--- src/rtl/irq_vector_fetch_if.sv ---
// Register-bus bundle between the vector fetch unit (master) and the VIC register bus (slave).
// The master drives request/address/write data and the slave returns grant and read data.
interface irq_vector_fetch_if;
  logic        bus_en;
  logic        bus_wr;
  logic [31:0] bus_addr;
  logic [31:0] bus_data_o;
  logic        bus_gnt;
  logic [31:0] bus_data_i;

  // Handshake: the master holds bus_en/bus_wr/bus_addr/bus_data_o stable while bus_en=1
  // until it samples bus_gnt=1 on a rising clock edge; that edge completes the beat. A
  // write completes in the grant cycle. For a read, bus_data_i is valid RD_LAT cycles
  // after the grant cycle and is only meaningful in that one cycle.
  modport master (
    output bus_en,
    output bus_wr,
    output bus_addr,
    output bus_data_o,
    input  bus_gnt,
    input  bus_data_i
  );

  modport slave (
    input  bus_en,
    input  bus_wr,
    input  bus_addr,
    input  bus_data_o,
    output bus_gnt,
    output bus_data_i
  );
endinterface

--- src/rtl/irq_vector_fetch.sv ---
// CPU-side responder to a vectored interrupt controller: fetches the IRQ vector over the
// register bus, supplies a fixed FIQ vector, and writes the vector register on end-of-interrupt.
module irq_vector_fetch #(
    parameter logic [31:0] VIC_VECT_ADDR      = 32'hFFFF_F030,
    parameter logic [31:0] IRQ_DEFAULT_VECTOR = 32'h0000_0018,
    parameter logic [31:0] FIQ_VECTOR         = 32'h0000_001C,
    parameter int unsigned SYNC_STAGES        = 2,
    parameter int unsigned RD_LAT             = 1,
    parameter int unsigned GNT_TIMEOUT        = 16
) (
    input  logic                   clk,
    input  logic                   rst,
    input  logic                   nVICIRQ,
    input  logic                   nVICFIQ,
    input  logic                   cpu_irq_mask,
    input  logic                   cpu_fiq_mask,
    input  logic                   cpu_ack,
    input  logic                   eoi_req,
    irq_vector_fetch_if.master     bus,
    output logic                   vect_valid,
    output logic [31:0]            vect_addr,
    output logic                   is_fiq,
    output logic                   eoi_done,
    output logic                   spurious,
    output logic                   bus_err,
    output logic [2:0]             state_dbg
);

    localparam logic [2:0] S_IDLE     = 3'd0;
    localparam logic [2:0] S_IRQ_REQ  = 3'd1;
    localparam logic [2:0] S_IRQ_WAIT = 3'd2;
    localparam logic [2:0] S_VEC      = 3'd3;
    localparam logic [2:0] S_IN_IRQ   = 3'd4;
    localparam logic [2:0] S_EOI_REQ  = 3'd5;
    localparam logic [2:0] S_EOI_WAIT = 3'd6;

    localparam int unsigned TW = $clog2(GNT_TIMEOUT + 1);
    localparam int unsigned LW = (RD_LAT > 1) ? $clog2(RD_LAT + 1) : 1;
    localparam logic [TW-1:0] TMO_LAST = TW'(GNT_TIMEOUT - 1);
    localparam logic [TW-1:0] TMO_MAX  = {TW{1'b1}};
    localparam logic [LW-1:0] LAT_LAST = LW'(RD_LAT - 1);
    localparam logic [LW-1:0] LAT_MAX  = {LW{1'b1}};

    logic [SYNC_STAGES-1:0] irq_sync;
    logic [SYNC_STAGES-1:0] fiq_sync;
    logic                   irq_s;
    logic                   fiq_s;

    logic [2:0]    state;
    logic [TW-1:0] tmo_cnt;
    logic [LW-1:0] lat_cnt;
    logic          ret_in_irq;
    logic          eoi_pend;
    logic          backoff;

    logic fiq_take;
    logic irq_take;
    logic tmo_hit;
    logic lat_hit;
    logic req_active;

    // Synchronizers idle at 1 so a freshly reset block sees no interrupt.
    always_ff @(posedge clk or posedge rst) begin
        if (rst) begin
            irq_sync <= '1;
            fiq_sync <= '1;
        end else begin
            irq_sync <= {irq_sync[SYNC_STAGES-2:0], nVICIRQ};
            fiq_sync <= {fiq_sync[SYNC_STAGES-2:0], nVICFIQ};
        end
    end

    assign irq_s = ~irq_sync[SYNC_STAGES-1];
    assign fiq_s = ~fiq_sync[SYNC_STAGES-1];

    always_comb begin
        fiq_take = fiq_s && !cpu_fiq_mask && ((state == S_IDLE) || (state == S_IN_IRQ));
        irq_take = irq_s && !cpu_irq_mask;
        tmo_hit  = (tmo_cnt >= TMO_LAST);
        lat_hit  = (lat_cnt >= LAT_LAST);
    end

    always_ff @(posedge clk or posedge rst) begin
        if (rst) begin
            state      <= S_IDLE;
            tmo_cnt    <= '0;
            lat_cnt    <= '0;
            ret_in_irq <= 1'b0;
            eoi_pend   <= 1'b0;
            backoff    <= 1'b0;
            vect_addr  <= '0;
            is_fiq     <= 1'b0;
            spurious   <= 1'b0;
            bus_err    <= 1'b0;
        end else begin
            spurious <= 1'b0;
            bus_err  <= 1'b0;
            case (state)
                S_IDLE: begin
                    if (fiq_take) begin
                        state      <= S_VEC;
                        vect_addr  <= FIQ_VECTOR;
                        is_fiq     <= 1'b1;
                        ret_in_irq <= 1'b0;
                    end else if (irq_take) begin
                        state   <= S_IRQ_REQ;
                        tmo_cnt <= '0;
                    end
                end
                S_IRQ_REQ: begin
                    // A grant wins over a vanishing IRQ: once granted, the read is committed.
                    if (bus.bus_gnt) begin
                        state   <= S_IRQ_WAIT;
                        lat_cnt <= '0;
                    end else if (!irq_s) begin
                        state    <= S_IDLE;
                        spurious <= 1'b1;
                    end else if (tmo_hit) begin
                        state   <= S_IDLE;
                        bus_err <= 1'b1;
                    end else if (tmo_cnt != TMO_MAX) begin
                        tmo_cnt <= tmo_cnt + 1'b1;
                    end
                end
                S_IRQ_WAIT: begin
                    if (lat_hit) begin
                        state     <= S_VEC;
                        vect_addr <= (bus.bus_data_i == 32'h0) ? IRQ_DEFAULT_VECTOR : bus.bus_data_i;
                        is_fiq    <= 1'b0;
                    end else if (lat_cnt != LAT_MAX) begin
                        lat_cnt <= lat_cnt + 1'b1;
                    end
                end
                S_VEC: begin
                    // An EOI raised by the IRQ handler while a FIQ preempted it must survive.
                    if (is_fiq && ret_in_irq && eoi_req) begin
                        eoi_pend <= 1'b1;
                    end
                    if (cpu_ack) begin
                        is_fiq <= 1'b0;
                        state  <= (is_fiq && !ret_in_irq) ? S_IDLE : S_IN_IRQ;
                    end
                end
                S_IN_IRQ: begin
                    if (fiq_take) begin
                        state      <= S_VEC;
                        vect_addr  <= FIQ_VECTOR;
                        is_fiq     <= 1'b1;
                        ret_in_irq <= 1'b1;
                        if (eoi_req) begin
                            eoi_pend <= 1'b1;
                        end
                    end else if (eoi_req || eoi_pend) begin
                        state    <= S_EOI_REQ;
                        eoi_pend <= 1'b0;
                        tmo_cnt  <= '0;
                        backoff  <= 1'b0;
                    end
                end
                S_EOI_REQ: begin
                    // On timeout the request drops for one cycle and is retried; EOI is never lost.
                    if (backoff) begin
                        backoff <= 1'b0;
                        tmo_cnt <= '0;
                    end else if (bus.bus_gnt) begin
                        state <= S_EOI_WAIT;
                    end else if (tmo_hit) begin
                        bus_err <= 1'b1;
                        backoff <= 1'b1;
                        tmo_cnt <= '0;
                    end else if (tmo_cnt != TMO_MAX) begin
                        tmo_cnt <= tmo_cnt + 1'b1;
                    end
                end
                S_EOI_WAIT: begin
                    state <= S_IDLE;
                end
                default: begin
                    state <= S_IDLE;
                end
            endcase
        end
    end

    // Bus outputs decode straight from state so an asynchronous reset drops them at once.
    always_comb begin
        req_active      = (state == S_IRQ_REQ) || ((state == S_EOI_REQ) && !backoff);
        bus.bus_en      = req_active;
        bus.bus_wr      = (state == S_EOI_REQ) && !backoff;
        bus.bus_addr    = req_active ? VIC_VECT_ADDR : 32'h0;
        bus.bus_data_o  = 32'h0;
        vect_valid      = (state == S_VEC);
        eoi_done        = (state == S_EOI_WAIT);
        state_dbg       = state;
    end

endmodule

--- src/flat_wrapper.sv ---
// flat-port wrapper written by rule: the top's interface ports become plain ports
module irq_vector_fetch_flat 
#(
    parameter logic [31:0] VIC_VECT_ADDR      = 32'hFFFF_F030,
    parameter logic [31:0] IRQ_DEFAULT_VECTOR = 32'h0000_0018,
    parameter logic [31:0] FIQ_VECTOR         = 32'h0000_001C,
    parameter int unsigned SYNC_STAGES        = 2,
    parameter int unsigned RD_LAT             = 1,
    parameter int unsigned GNT_TIMEOUT        = 16
)
  (clk, rst, nVICIRQ, nVICFIQ, cpu_irq_mask, cpu_fiq_mask, cpu_ack, eoi_req, vect_valid, vect_addr, is_fiq, eoi_done, spurious, bus_err, state_dbg, bus_bus_en, bus_bus_wr, bus_bus_addr, bus_bus_data_o, bus_bus_gnt, bus_bus_data_i);
  irq_vector_fetch_if bus_i ();
  input  logic clk;
  input  logic rst;
  input  logic nVICIRQ;
  input  logic nVICFIQ;
  input  logic cpu_irq_mask;
  input  logic cpu_fiq_mask;
  input  logic cpu_ack;
  input  logic eoi_req;
  output logic vect_valid;
  output logic [31:0] vect_addr;
  output logic is_fiq;
  output logic eoi_done;
  output logic spurious;
  output logic bus_err;
  output logic [2:0] state_dbg;
  output wire logic [$bits(bus_i.bus_en)-1:0] bus_bus_en;
  output wire logic [$bits(bus_i.bus_wr)-1:0] bus_bus_wr;
  output wire logic [$bits(bus_i.bus_addr)-1:0] bus_bus_addr;
  output wire logic [$bits(bus_i.bus_data_o)-1:0] bus_bus_data_o;
  input wire logic [$bits(bus_i.bus_gnt)-1:0] bus_bus_gnt;
  input wire logic [$bits(bus_i.bus_data_i)-1:0] bus_bus_data_i;
  assign bus_bus_en = bus_i.bus_en;
  assign bus_bus_wr = bus_i.bus_wr;
  assign bus_bus_addr = bus_i.bus_addr;
  assign bus_bus_data_o = bus_i.bus_data_o;
  assign bus_i.bus_gnt = bus_bus_gnt;
  assign bus_i.bus_data_i = bus_bus_data_i;
  irq_vector_fetch #(.VIC_VECT_ADDR(VIC_VECT_ADDR), .IRQ_DEFAULT_VECTOR(IRQ_DEFAULT_VECTOR), .FIQ_VECTOR(FIQ_VECTOR), .SYNC_STAGES(SYNC_STAGES), .RD_LAT(RD_LAT), .GNT_TIMEOUT(GNT_TIMEOUT)) u_core (.clk(clk), .rst(rst), .nVICIRQ(nVICIRQ), .nVICFIQ(nVICFIQ), .cpu_irq_mask(cpu_irq_mask), .cpu_fiq_mask(cpu_fiq_mask), .cpu_ack(cpu_ack), .eoi_req(eoi_req), .bus(bus_i), .vect_valid(vect_valid), .vect_addr(vect_addr), .is_fiq(is_fiq), .eoi_done(eoi_done), .spurious(spurious), .bus_err(bus_err), .state_dbg(state_dbg));
endmodule
--- config.mk ---
export PLATFORM = ihp-sg13g2
export DESIGN_NAME = irq_vector_fetch_flat
export DESIGN_NICKNAME = d
export VERILOG_FILES = /design/src/rtl/irq_vector_fetch_if.sv /design/src/rtl/irq_vector_fetch.sv /design/src/flat_wrapper.sv
export SDC_FILE = /design/constraint.sdc
export NUM_CORES = 1
export LEC_CHECK = 0
export ABC_AREA = 1
export BUFFER_PORTS_ARGS = -buffer_cell sg13g2_buf_2
export CAP_MARGIN = 10
export CORE_ASPECT_RATIO = 1.2
export CORE_MARGIN = 24
export CORE_UTILIZATION = 40
export DETAILED_ROUTE_END_ITERATION = 10
export PLACE_DENSITY_LB_ADDON = 0.2
export REMOVE_ABC_BUFFERS = 1
export SYNTH_ARGS = -nofsm -noshare
export SYNTH_HDL_FRONTEND = slang
export SYNTH_SLANG_ARGS = --single-unit
--- constraint.sdc ---
create_clock -name clk -period 3.3 [get_ports clk]
set_clock_uncertainty 0.15 [all_clocks]
set_input_delay 0.66 -clock clk [delete_from_list [all_inputs] [get_ports clk]]
set_output_delay 0.66 -clock clk [all_outputs]
set_load 0.05 [all_outputs]
--- ihp-sg13g2_excerpts/config.mk ---
# From ihp-sg13g2/config.mk (excerpt)
# A value set with ?= is a default, which the design's own settings replace.
export DONT_USE_CELLS += \
sg13g2_lgcp_1 \
sg13g2_sighold \
sg13g2_slgcp_1 \
sg13g2_dfrbp_2
export CORE_MARGIN ?= 17.5
export PLACE_DENSITY ?= 0.65
export MIN_ROUTING_LAYER    ?= Metal2
export MAX_ROUTING_LAYER    ?= Metal5
--- ihp-sg13g2_excerpts/tech.lef ---
# From ihp-sg13g2/lef/sg13g2_tech.lef (excerpt)
LAYER Metal1
  TYPE ROUTING ;
  DIRECTION HORIZONTAL ;
  PITCH 0.42 ;
  WIDTH 0.16 ;
END Metal1
LAYER Metal2
  TYPE ROUTING ;
  DIRECTION VERTICAL ;
  PITCH 0.48 ;
  WIDTH 0.20 ;
END Metal2
LAYER Metal3
  TYPE ROUTING ;
  DIRECTION HORIZONTAL ;
  PITCH 0.42 ;
  WIDTH 0.20 ;
END Metal3
LAYER Metal4
  TYPE ROUTING ;
  DIRECTION VERTICAL ;
  PITCH 0.48 ;
  WIDTH 0.20 ;
END Metal4
LAYER Metal5
  TYPE ROUTING ;
  DIRECTION HORIZONTAL ;
  PITCH 0.42 ;
  WIDTH 0.20 ;
END Metal5
# From ihp-sg13g2/lef/sg13g2_stdcell.lef (excerpt)
SITE CoreSite
  CLASS CORE ;
  SIZE 0.48 BY 3.78 ;
END CoreSite
--- ihp-sg13g2_excerpts/setRC.tcl ---
# From ihp-sg13g2/setRC.tcl (excerpt)
# kohm/um and pF/um, for estimates until the routed wires are extracted.
set_layer_rc -layer Metal2 -resistance 2.53519E-03 -capacitance 1.69121E-04
set_layer_rc -layer Metal3 -resistance 1.54329E-03 -capacitance 1.82832E-04
set_layer_rc -layer Metal4 -resistance 6.31424E-04 -capacitance 1.66454E-04
set_layer_rc -layer Metal5 -resistance 6.84051E-04 -capacitance 8.57431E-05
set_wire_rc -signal -resistance 2.07259E-03 -capacitance 1.73072E-04
set_wire_rc -clock -resistance 2.48603E-03 -capacitance 1.44812E-04
--- ihp-sg13g2_excerpts/cells.lib ---
/* Parts of the Liberty data used for synthesis and timing (excerpt, values as in the source). It
   holds, for a selection of cell families, the type with the most instances after synthesis (run
   1). Some cells of the worst setup path after layout (run 1) are included. Delay tables are given
   for some arcs of that path, cut to the rows and columns near its slews and loads. Where several
   tables fit an arc's edges, the slowest sets its delay; tables that set no delay on this path are
   left out. Other cells, attributes and tables are omitted. */
/* ihp-sg13g2/lib/sg13g2_stdcell_typ_1p20V_25C.lib */
library (sg13g2_stdcell_typ_1p20V_25C) {
  delay_model : table_lookup;
  capacitive_load_unit (1,pf);
  leakage_power_unit : "1pW";
  time_unit : "1ns";
  voltage_unit : "1V";
  nom_temperature : 25;
  nom_voltage : 1.2;
  operating_conditions (sg13g2_stdcell_typ_1p20V_25C) {
    process : 1;
    temperature : 25;
    voltage : 1.2;
  }
  lu_table_template (TIMING_DELAY_7x7ds1) {
    variable_1 : input_net_transition;
    variable_2 : total_output_net_capacitance;
  }
  cell (sg13g2_a21oi_1) {
    area : 9.072;
    pin (Y) {
      direction : "output";
      function : "!((A1*A2)+B1)";
      timing () {
        related_pin : "B1";
        timing_sense : negative_unate;
        timing_type : combinational;
        when : "(A1 * !A2)";
        cell_rise (TIMING_DELAY_7x7ds1) {
          index_1 ("0.0186, 0.0966");
          index_2 ("0.001, 0.0234");
          values ( \
            "0.0442518, 0.177882", \
            "0.0714742, 0.213119" \
          );
        }
      }
    }
    pin (A1) {
      direction : "input";
      capacitance : 0.00301392;
    }
    pin (A2) {
      direction : "input";
      capacitance : 0.00304949;
    }
    pin (B1) {
      direction : "input";
      capacitance : 0.00287829;
    }
  }
  cell (sg13g2_buf_1) {
    area : 7.2576;
    cell_leakage_power : 110.317;
    pin (X) {
      direction : "output";
      function : "A";
      timing () {
        related_pin : "A";
        timing_sense : positive_unate;
        timing_type : combinational;
        cell_rise (TIMING_DELAY_7x7ds1) {
          index_1 ("0.0186, 0.0966, 0.174");
          index_2 ("0.001, 0.0234, 0.039, 0.0648");
          values ( \
            "0.0497009, 0.115315, 0.158891, 0.230819", \
            "0.0829743, 0.149228, 0.192875, 0.26469", \
            "0.103788, 0.170779, 0.214343, 0.286279" \
          );
        }
      }
    }
    pin (A) {
      direction : "input";
      capacitance : 0.00226339;
    }
  }
  cell (sg13g2_dfrbpq_1) {
    area : 48.9888;
    cell_leakage_power : 510.516;
    pin (Q) {
      direction : "output";
      function : "IQ";
      timing () {
        related_pin : "CLK";
        timing_sense : non_unate;
        timing_type : rising_edge;
        cell_fall (TIMING_DELAY_7x7ds1) {
          index_1 ("0.0186, 0.0966, 0.174");
          index_2 ("0.0234, 0.039");
          values ( \
            "0.209118, 0.243731", \
            "0.246853, 0.281603", \
            "0.272107, 0.306819" \
          );
        }
      }
    }
    pin (CLK) {
      direction : "input";
      capacitance : 0.00276968;
    }
    pin (D) {
      direction : "input";
      capacitance : 0.00141962;
    }
    pin (RESET_B) {
      direction : "input";
      capacitance : 0.00508666;
    }
    ff (IQ,IQN) {
      clear : "RESET_B'";
      clocked_on : "CLK";
      next_state : "D";
    }
  }
  cell (sg13g2_inv_1) {
    area : 5.4432;
    cell_leakage_power : 63.0032;
    pin (Y) {
      direction : "output";
      function : "!(A)";
    }
    pin (A) {
      direction : "input";
      capacitance : 0.00286745;
    }
  }
  cell (sg13g2_inv_4) {
    area : 10.8864;
    pin (Y) {
      direction : "output";
      function : "!(A)";
      timing () {
        related_pin : "A";
        timing_sense : negative_unate;
        timing_type : combinational;
        cell_rise (TIMING_DELAY_7x7ds1) {
          index_1 ("0.0186, 0.0966, 0.174");
          index_2 ("0.001, 0.0936");
          values ( \
            "0.01671, 0.0844096", \
            "0.031066, 0.126824", \
            "0.0379709, 0.16034" \
          );
        }
      }
    }
    pin (A) {
      direction : "input";
      capacitance : 0.0112211;
    }
  }
  cell (sg13g2_nand2_1) {
    area : 7.2576;
    cell_leakage_power : 81.2456;
    pin (Y) {
      direction : "output";
      function : "!(A*B)";
      timing () {
        related_pin : "A";
        timing_sense : negative_unate;
        timing_type : combinational;
        cell_fall (TIMING_DELAY_7x7ds1) {
          index_1 ("0.0186, 0.0966");
          index_2 ("0.001, 0.0234");
          values ( \
            "0.0301493, 0.124142", \
            "0.0529312, 0.165599" \
          );
        }
      }
    }
    pin (A) {
      direction : "input";
      capacitance : 0.00288593;
    }
    pin (B) {
      direction : "input";
      capacitance : 0.00297812;
    }
  }
}
The excerpt's cells in the synthesized netlist (run 1) --
Instances and area:
- buf_1 | count 64, total area 464.5 µm²
- dfrbpq_1 | count 50, total area 2449.4 µm²
- inv_1 | count 50, total area 272.2 µm²
- nand2_1 | count 43, total area 312.1 µm²
- a21oi_1 | count 7, total area 63.5 µm²
- inv_4 | count 1, total area 10.9 µm²
- other types (16) | count 151, total area 1487.7 µm²
- all cells | count 366, total area 5060.3 µm²

Worst setup path after layout (run 1), arc by arc --
Loads are pin plus wire capacitance. Wire resistance can move a delay away from a plain table lookup.
Start of the path: path type register to output, clock arrival at the launching flip-flop 0.2321 ns
Arc by arc:
- dfrbpq_1 | pins CLK->Q, transitions rise->fall, wire delay to the input 0.0000 ns, input slew 0.0500 ns, load 0.0330 pF, arc delay 0.2452 ns, arrival at the output 0.4773 ns
- inv_4 | pins A->Y, transitions fall->rise, wire delay to the input 0.0005 ns, input slew 0.1064 ns, load 0.0367 pF, arc delay 0.0698 ns, arrival at the output 0.5476 ns
- nand2_1 | pins A->Y, transitions rise->fall, wire delay to the input 0.0002 ns, input slew 0.0580 ns, load 0.0080 pF, arc delay 0.0740 ns, arrival at the output 0.6218 ns
- a21oi_1 | pins B1->Y, transitions fall->rise, wire delay to the input 0.0001 ns, input slew 0.0618 ns, load 0.0095 pF, arc delay 0.1115 ns, arrival at the output 0.7334 ns
- buf_1 | pins A->X, transitions rise->rise, wire delay to the input 0.0000 ns, input slew 0.1078 ns, load 0.0256 pF, arc delay 0.1585 ns, arrival at the output 0.8919 ns
- buf_1 | pins A->X, transitions rise->rise, wire delay to the input 0.0002 ns, input slew 0.1108 ns, load 0.0274 pF, arc delay 0.1643 ns, arrival at the output 1.0563 ns
- buf_2 | pins A->X, transitions rise->rise, wire delay to the input 0.0002 ns, input slew 0.1180 ns, load 0.0555 pF, arc delay 0.1834 ns, arrival at the output 1.2399 ns
End of the path: arrival time 1.2409 ns, data required time 2.4900 ns, slack 1.2491 ns

==> metrics.cfg, run 1 <==
[clocking]
clockRootBuffer=buf_4
clk_pin_slew_worst_paths_ps=50
cts-resized-gates=0
cts-buffers-inserted=9
tritoncts=done
clkLatencyLatePin_ps=230
holdBufCountCts=0
clock_path_buffers=2
cts-htree-levels=3
clock_sinks=50
cts_setup_buffers=0

[grt]
grt_pass1_vias=2430
grt_start_max_net_pins=9
grt_pass1_wl_mm=17.0
grt_util_all_layers_pct=6.08
grt_overflow_total=0
antenna_found_initial=0

[critical_path]
cp_max_fo=8
start_kind=register
cp.arrival_ps=1240
slowest_stage=dfrbpq_1
timing.rr.start=u_core.state_dbg[0]$_DFFE_PP0P_
critPathKind=reg -> out
critPathLaunch=u_core.state_dbg[1]$_DFFE_PP0P_
critPathTopFamily=buffers and inverters
endpoint_kind=primary output
required_ps=2490
slowest_delay_ps=250
cp_cell_sequence=inv_4, nand2_1, a21oi_1, buf_1, buf_1, buf_2
critPathBufInv=4
crit_top_cell=buf_1

[sta]
tns_ps=0
relSlewSlack_pct=90.3
finalMaxSlewViolations=0
hold_viol=0
layout_min_cycle_time_ps=2050
setup_viol=0
tightest_slew_ps=244
rsz0062_at_grt=false
fin_ws_ps=1250
fmax_mhz=488
whs_ps=43.7
drv_fanout=0
fin_crit_sh_pct=62.1

[power]
p_comb_share_pct=48.2
finalPower_w=0.00270
p_int_w=0.00152
clock_power_share_pct=8.8
swShare_pct=43.8
switching_power_w=0.00119
power.share.sequential_pct=43.0
leakagePower_nw=395
vdd_drop_max_mv=5.72
pwr_density_cell_nw_per_um2=451

[yosys]
yosys-top-cells-count=buf_1, dfrbpq_1, inv_1
synth_compound_area_share_pct=8.42
synth_most_common_cell=buf_1
synth-simple-area-share_pct=25.0
avgSynthCellArea_sq_um=13.8
yosysSeqAreaShare_pct=48.4
synth_top_area_share_pct=48.4
yosysWarnings=1
yosysUniqueCellTypes=22
synth_top_flop_cell=dfrbpq_1
ys_seq_elements=50
synth.area.top_cells=dfrbpq_1, buf_1, nand2_2
yosysTopAreaCell=dfrbpq_1
synthXorXnorAreaFrac_pct=0
muxShareOfSynthArea_pct=0
netlist_area_sq_um=5060
synth_comb_area_leader=simple AND/OR/NAND/NOR gates
syn_inst=366

[placed_design]
dp_hpwl_mm=9.94
dpl-instance-area_sq_um=5830
place_congestion=0.581
io_buffers=104
pre_cts_slack_ps=1320

[finish]
fill_cells=752
layout-drive-gt1-share_pct=32.7
fin_area_sq_um=5990
synthToLayoutAreaGrowth_pct=18.5
num_antenna_cells=0
nNetsFinal=511
seq_area_sq_um=2450
multiInputGateArea_sq_um=1690

[route]
metal2_length_mm=6.11
drc=0
antenna_left=0
drt-pass1-iter-count=4
vias=2254
dr.first_iter.drc_count=140
route.metal4.wl_microns=70
via_per_inst=4.76
wl_metal3_mm=5.36
wl_per_cell_microns=24.3
routed_wirelength_mm=11.5

[die]
die_y_microns=171
core_sq_um=12000
fp.dieArea_sq_um=25800
die_w_microns=151
ios=147
tapCellCount=0
rows=31
start_util_pct=42.2

[status]
outcome=finished, final reports clean

[min_path]
hold_class=reg -> reg
min_from=u_core.irq_sync[0]$_DFF_PP1_

[run]
max_cap_violations=0

==> worst register-to-register path: stages (launching register included) <==
cell      delay, ps
dfrbpq_1        230
buf_1           200
nor2_2          110
nand2_1         100
inv_1           100
nor2_2           80
buf_1           230
buf_1           280
nand2_2          80
o21ai_1          50
==> sequential cells by signal, summed over array words and instances, names as in the netlist <==
signal / flops
u_core.backoff: 1
u_core.bus_err: 1
u_core.eoi_pend: 1
u_core.fiq_sync: 2
u_core.irq_sync: 2
u_core.is_fiq: 1
u_core.ret_in_irq: 1
u_core.spurious: 1
u_core.state_dbg: 3
u_core.tmo_cnt: 5
u_core.vect_addr: 32
==> worst paths after layout <==
check / depth (start not counted) / slack [ps] / to
setup / recovery: 6 / 1250 / bus_bus_addr[16]
hold / removal: 0 / 40 / u_core.irq_sync[1]$_DFF_PP1_
setup reg to reg: 9 / 1550 / u_core.vect_addr[9]$_DFFE_PP0P_
hold reg to reg: 0 / 40 / u_core.irq_sync[1]$_DFF_PP1_
max in group asynchronous: 4 / 1850 / u_core.vect_addr[29]$_DFFE_PP0P_
min in group asynchronous: 2 / 600 / u_core.tmo_cnt[3]$_DFFE_PP0P_
==> final cells by class <==
class,instances,share of cell area [%]
sequential,50,40.9
multi-input combinational,190,28.2
timing repair buffer,124,18.2
tie,42,5.08
inverter,53,4.96
clock buffer,9,2.18
clock inverter,6,0.545
==> placed cells by master (no fill, tap or decap) <==
cell	count
nor3_2	3
inv_4	1
buf_4	9
nand3b_1	1
buf_1	20
nor2b_1	5
nor3_1	8
tielo	42
inv_2	2
inv_1	56
dfrbpq_1	50
nand3_1	20
buf_2	104
a22oi_1	2
a21oi_2	1
nand2_1	43
a21oi_1	7
nand2_2	30
nor2_1	29
o21ai_1	36
nor2_2	5
==> cell families after synthesis <==
group | Yosys count
other | 1
AOI/OAI and AO/OA | 46
buffers and inverters | 125
DFF | 50
and+or+nand+nor | 144
==> metrics by stage <==
stage | instances | utilization (%)
2_1_floorplan | 335 | -
3_3_place_gp | 459 | 48.7
3_5_place_dp | 459 | 48.7
4_1_cts | 474 | 50.0
5_1_grt | 474 | 50.0
6_report | 474 | 50.0
==> per-layer routing <==
layer	share of wire [%]	vias to the layer above	track usage (%)
Metal2	53	958	15.0
Metal3	46	13	9.85
Metal4	0.61	0	0
Metal5	0	-	0
Metal1	-	1283	-
==> power by group through the flow <==
stage                     Clock (W)  Combinational (W)  Sequential [W]
after CTS                  0.000247            0.00132         0.00117
final                      0.000238            0.00130         0.00116
after global routing       0.000269            0.00140         0.00118
after floorplan                   0           0.000528         0.00144
after global placement            0            0.00130         0.00118
after detailed placement          0            0.00132         0.00117
No activity file was read; power rests on OpenSTA's default activity.
==> inputs of run 2 (changes only) <==
- ABC_AREA: 1 -> 0
- clock period: 3.3 -> 1.9 ns (I/O delays scaled with it)
==> run 2 against run 1 <==
  * Clock-buffer cell count is the same
  * Highest routed layer unchanged
  * First-iteration DRC count is 58% lower
  * Register-to-register slack lost 1300 ps
  * Critical endpoint is now bus_bus_addr[17]
  * Critical path type unchanged
  * Largest power group unchanged
==> metrics.cfg, run 2 <==
[yosys]
synth_top_flop_cell=dfrbpq_1
yosys-top-cells-count=buf_1, dfrbpq_1, inv_1
yosysUniqueCellTypes=30
ys_seq_elements=50
netlist_area_sq_um=4650
synth_top_area_share_pct=52.7
avgSynthCellArea_sq_um=15.4
yosysTopAreaCell=dfrbpq_1
yosysSeqAreaShare_pct=52.7
synth.area.top_cells=dfrbpq_1, buf_1, a22oi_1
yosysWarnings=1
synth_most_common_cell=buf_1
syn_inst=302

[sta]
relSlewSlack_pct=90.6
drv_fanout=0
whs_ps=41.8
fmax_mhz=556
fin_crit_sh_pct=94.6
tightest_slew_ps=235
hold_viol=0
layout_min_cycle_time_ps=1800
finalMaxSlewViolations=0
setup_viol=0
tns_ps=0

[route]
via_per_inst=5.27
wl_per_cell_microns=27.1
route.metal4.wl_microns=61
wl_metal3_mm=5.24
drc=0
metal2_length_mm=5.87
drt-pass1-iter-count=4
vias=2173
dr.first_iter.drc_count=59
routed_wirelength_mm=11.2
antenna_left=0

[critical_path]
critPathKind=reg -> out
critPathTopFamily=buffers and inverters
endpoint_kind=primary output
timing.rr.start=u_core.state_dbg[1]$_DFFE_PP0P_
slowest_stage=dfrbpq_1
critPathLaunch=u_core.state_dbg[0]$_DFFE_PP0P_
crit_end=bus_bus_addr[17]
r2r-end=u_core.vect_addr[21]$_DFFE_PP0P_
cp.arrival_ps=1270
crit_cells=6
start_kind=register
required_ps=1370
worstRegToRegCells=7
cp_max_fo=8
cp_cell_sequence=nand2b_2, a21oi_1, buf_2, buf_2, buf_2, buf_4
critPathBufInv=4
r2r_slack_ps=280
slowest_delay_ps=230
crit_top_cell=buf_2

[clocking]
clk_pin_slew_worst_paths_ps=50
tritoncts=done
cts-buffers-inserted=9
clockRootBuffer=buf_4
clock_path_buffers=2
clock_sinks=50
cts-htree-levels=3
cts_setup_buffers=0
clkLatencyLatePin_ps=230

[power]
pwr_density_cell_nw_per_um2=874
vdd_drop_max_mv=8.26
leakagePower_nw=368
finalPower_w=0.00495

[die]
tapCellCount=0
rows=30
die_w_microns=146
die_y_microns=166
ios=147
start_util_pct=41.7
core_sq_um=11200
fp.dieArea_sq_um=24300

[grt]
grt_start_max_net_pins=9
grt_util_all_layers_pct=6.07
grt_overflow_total=0
antenna_found_initial=0
grt_pass1_wl_mm=16.3
grt_pass1_vias=2316

[finish]
fill_cells=676
multiInputGateArea_sq_um=1340
nNetsFinal=449
utilization_pct=50.7
largest_reg_flops=32
synthToLayoutAreaGrowth_pct=21.8
fin_area_sq_um=5660
seq_area_sq_um=2450
layout-drive-gt1-share_pct=30.1
largest_register=u_core.vect_addr
num_antenna_cells=0
final_cell_mix=buf_2, inv_1, dfrbpq_1, tielo, a22oi_1
layout_commonest_cell=buf_2

[placed_design]
place_congestion=0.600
io_buffers=104
dpl-instance-area_sq_um=5450
dp_hpwl_mm=9.41

[run]
max_cap_violations=0

[min_path]
hold_class=reg -> reg

[status]
outcome=finished, final reports clean

==> run 2: metrics by stage <==
stage,worst slack [ps],instances
2_1_floorplan,-5920,270
3_3_place_gp,316,397
3_5_place_dp,254,397
4_1_cts,6.78,412
5_1_grt,-9.44,412
6_report,102,412
==> run 2: metal layers <==
layer,track usage (%),vias to the layer above,share of wire (%)
Metal1,-,1159,-
Metal2,14.5,1000,53
Metal3,10.2,14,47
Metal4,0,0,0.55
Metal5,0,-,0
==> run 2: cell type report <==
cell class | count | area share, %
Clock buffer | 9 | 2.31
Clock inverter | 6 | 0.577
Inverter | 44 | 4.23
Multi-Input combinational cell | 134 | 23.7
Sequential cell | 50 | 43.3
Tie cell | 42 | 5.38
Timing Repair Buffer | 127 | 20.6
==> run 2: logic make-up after synthesis <==
| group | synth area share, % |
|---|---|
| AOI/OAI and AO/OA | 13.6 |
| DFF | 52.7 |
| muxes | 1.17 |
| other | 0.156 |
| and+or+nand+nor | 14.0 |
| buffers and inverters | 18.3 |
==> run 2: worst register-to-register path, stage by stage (launching register included) <==
cell and delay [ps]:
dfrbpq_1 190, buf_1 170, nor2b_1 240, and2_1 250, buf_1 180, buf_1 190, a22oi_1 110, inv_1 40
==> run 2: timing repair <==
item                       in CTS  in global routing
hold buffers                    0                  0
resized for setup               7                  4
setup endpoints to repair       8                  8
gates cloned                    0                  0
==> run 2: worst min path at each step <==
stage / start / to / slack, ps / cells past startpoint
finish: u_core.irq_sync[0]$_DFF_PP1_ / u_core.irq_sync[1]$_DFF_PP1_ / 40 / 0
global route: u_core.irq_sync[0]$_DFF_PP1_ / u_core.irq_sync[1]$_DFF_PP1_ / 50 / 0
CTS: u_core.irq_sync[0]$_DFF_PP1_ / u_core.irq_sync[1]$_DFF_PP1_ / 50 / 0
detailed placement: u_core.fiq_sync[0]$_DFF_PP1_ / u_core.fiq_sync[1]$_DFF_PP1_ / 40 / 0
global placement: u_core.fiq_sync[0]$_DFF_PP1_ / u_core.fiq_sync[1]$_DFF_PP1_ / 30 / 0
floorplan: u_core.fiq_sync[0]$_DFF_PP1_ / u_core.fiq_sync[1]$_DFF_PP1_ / 30 / 0
==> run 2: where the power goes <==
part / total (W) / switching [W] / internal, W
sequential: 0.00207 / 0.000144 / 0.00192
combinational: 0.00247 / 0.00177 / 0.000698
clock: 0.000411 / 0.000227 / 0.000184
total: 0.00495 / 0.00214 / 0.00281
==> inputs of run 3 (changes only) <==
- CORE_UTILIZATION: 40 -> 47
==> run 3 against run 2 <==
  * Final cell count rose by 1.2%
  * Sequential share of layout area decreased by 0.29 points
  * Flip-flop and latch count is the same
  * Non-clock buffer count up 5
==> metrics.cfg, run 3 (synthesis gave the netlist of run 2 again) <==
[finish]
multiInputGateArea_sq_um=1340
final_cell_mix=buf_2, inv_1, dfrbpq_1, tielo, a22oi_1
nNetsFinal=454
largest_register=u_core.vect_addr
layout-drive-gt1-share_pct=29.5
num_antenna_cells=0
largest_reg_flops=32
seq_area_sq_um=2450
utilization_pct=59.4
layout_commonest_cell=buf_2
synthToLayoutAreaGrowth_pct=22.6
fill_cells=550

[critical_path]
cp_cell_sequence=nand2b_2, a21oi_1, buf_1, buf_2, buf_2, buf_2
critPathBufInv=4
worstRegToRegCells=8
slowest_delay_ps=230
critPathKind=reg -> out
crit_cells=6
start_kind=register
required_ps=1370
crit_top_cell=buf_2
cp_max_fo=8
slowest_stage=dfrbpq_1
cp.arrival_ps=1210
endpoint_kind=primary output
critPathTopFamily=buffers and inverters

[route]
drc=0
vias=2137
wl_per_cell_microns=27.2
wl_metal3_mm=4.90
antenna_left=0
metal2_length_mm=6.37
via_per_inst=5.12
route.metal4.wl_microns=59
routed_wirelength_mm=11.3
drt-pass1-iter-count=4
dr.first_iter.drc_count=79

[die]
ios=147
die_w_microns=139
fp.dieArea_sq_um=21800
rows=28
tapCellCount=0
start_util_pct=48.4
die_y_microns=157
core_sq_um=9600

[grt]
grt_start_max_net_pins=9
grt_util_all_layers_pct=7.00
grt_overflow_total=0
grt_pass1_wl_mm=16.5
grt_pass1_vias=2264
antenna_found_initial=0

[power]
leakagePower_nw=266
switching_power_w=0.00216
finalPower_w=0.00498
clock_power_share_pct=8.4
p_comb_share_pct=50.2
pwr_density_cell_nw_per_um2=874
p_int_w=0.00282
vdd_drop_max_mv=12.1
power.share.sequential_pct=41.4
swShare_pct=43.3

[clocking]
clockRootBuffer=buf_4
cts-buffers-inserted=9
cts-htree-levels=3
clock_sinks=50
clk_pin_slew_worst_paths_ps=50
clock_path_buffers=2
clkLatencyLatePin_ps=220
holdBufCountCts=0
tritoncts=done

[placed_design]
place_congestion=0.605
dp_hpwl_mm=9.57
io_buffers=104

[sta]
fin_crit_sh_pct=91.6
finalMaxSlewViolations=0
tightest_slew_ps=235
relSlewSlack_pct=90.6
setup_viol=0
rsz0062_at_grt=false
hold_viol=0
drv_fanout=0
fmax_mhz=575
layout_min_cycle_time_ps=1740

[run]
max_cap_violations=0

[status]
outcome=finished, final reports clean

[min_path]
min_path_cells=0
hold_class=reg -> reg

-- run 3: cell count changes in the layout (fill, tap and decap cells not counted) --
cell and change:
buf_1 +6, buf_4 -2, buf_8 +1
-- run 3: power by group through the flow --
stage / registers [W] / logic (W) / clock network (W)
2_1_floorplan: 0.00258 / 0.000824 / 0
3_3_place_gp: 0.00208 / 0.00243 / 0
3_5_place_dp: 0.00208 / 0.00247 / 0
4_1_cts: 0.00207 / 0.00250 / 0.000424
5_1_grt: 0.00210 / 0.00267 / 0.000466
6_report: 0.00206 / 0.00250 / 0.000418
-- run 3: final timing paths --
| path | startpoint | end | slack (ps) |
|---|---|---|---|
| min reg2reg | u_core.fiq_sync[0]$_DFF_PP1_ | u_core.fiq_sync[1]$_DFF_PP1_ | 40 |
| min in group asynchronous | rst | u_core.vect_addr[17]$_DFFE_PP0P_ | 350 |
| max in group asynchronous | rst | u_core.irq_sync[0]$_DFF_PP1_ | 820 |
| max | u_core.state_dbg[0]$_DFFE_PP0P_ | bus_bus_addr[31] | 160 |
| min | u_core.fiq_sync[0]$_DFF_PP1_ | u_core.fiq_sync[1]$_DFF_PP1_ | 40 |
| max reg2reg | u_core.state_dbg[1]$_DFFE_PP0P_ | u_core.vect_addr[21]$_DFFE_PP0P_ | 220 |
-- run 3: area by class of cell --
class,count,area share (%)
sequential,50,43.0
multi-input combinational,134,23.5
timing repair buffer,132,21.1
tie,42,5.35
inverter,44,4.20
clock buffer,9,2.29
clock inverter,6,0.573
-- run 3: per-stage QoR --
step	setup TNS, ps	setup slack (ps)	hold slack, ps	area (sq um)	cells
after CTS	0	14.3	44.2	5680	415
after detailed placement	0	252	34.2	5490	400
after global placement	0	324	34.9	5490	400
after floorplan	-136260	-5920	33.6	4330	270
final	0	160	42.9	5700	417
after global routing	0	33.6	42.7	5700	417
-- run 3: repair_timing --
action,CTS,global route
setup buffers,0,2
gates resized for setup,7,1
gates cloned,0,0
hold endpoints to repair,0,0
endpoints found under the setup margin,8,8
-- run 3: worst register-to-register path: stages, from the launching register on --
cell	delay, ps
dfrbpq_1	190
buf_1	160
nor2b_1	220
and2_1	180
buf_1	180
buf_2	150
buf_1	170
a22oi_1	110
inv_1	50
-- run 3: layer usage --
| layer | part of all wire [%] | vias to the layer above | GRT usage, % |
|---|---|---|---|
| Metal5 | 0 | - | 0 |
| Metal4 | 0.52 | 0 | 0 |
| Metal3 | 43 | 15 | 10.5 |
| Metal2 | 56 | 951 | 18.6 |
| Metal1 | - | 1171 | - |
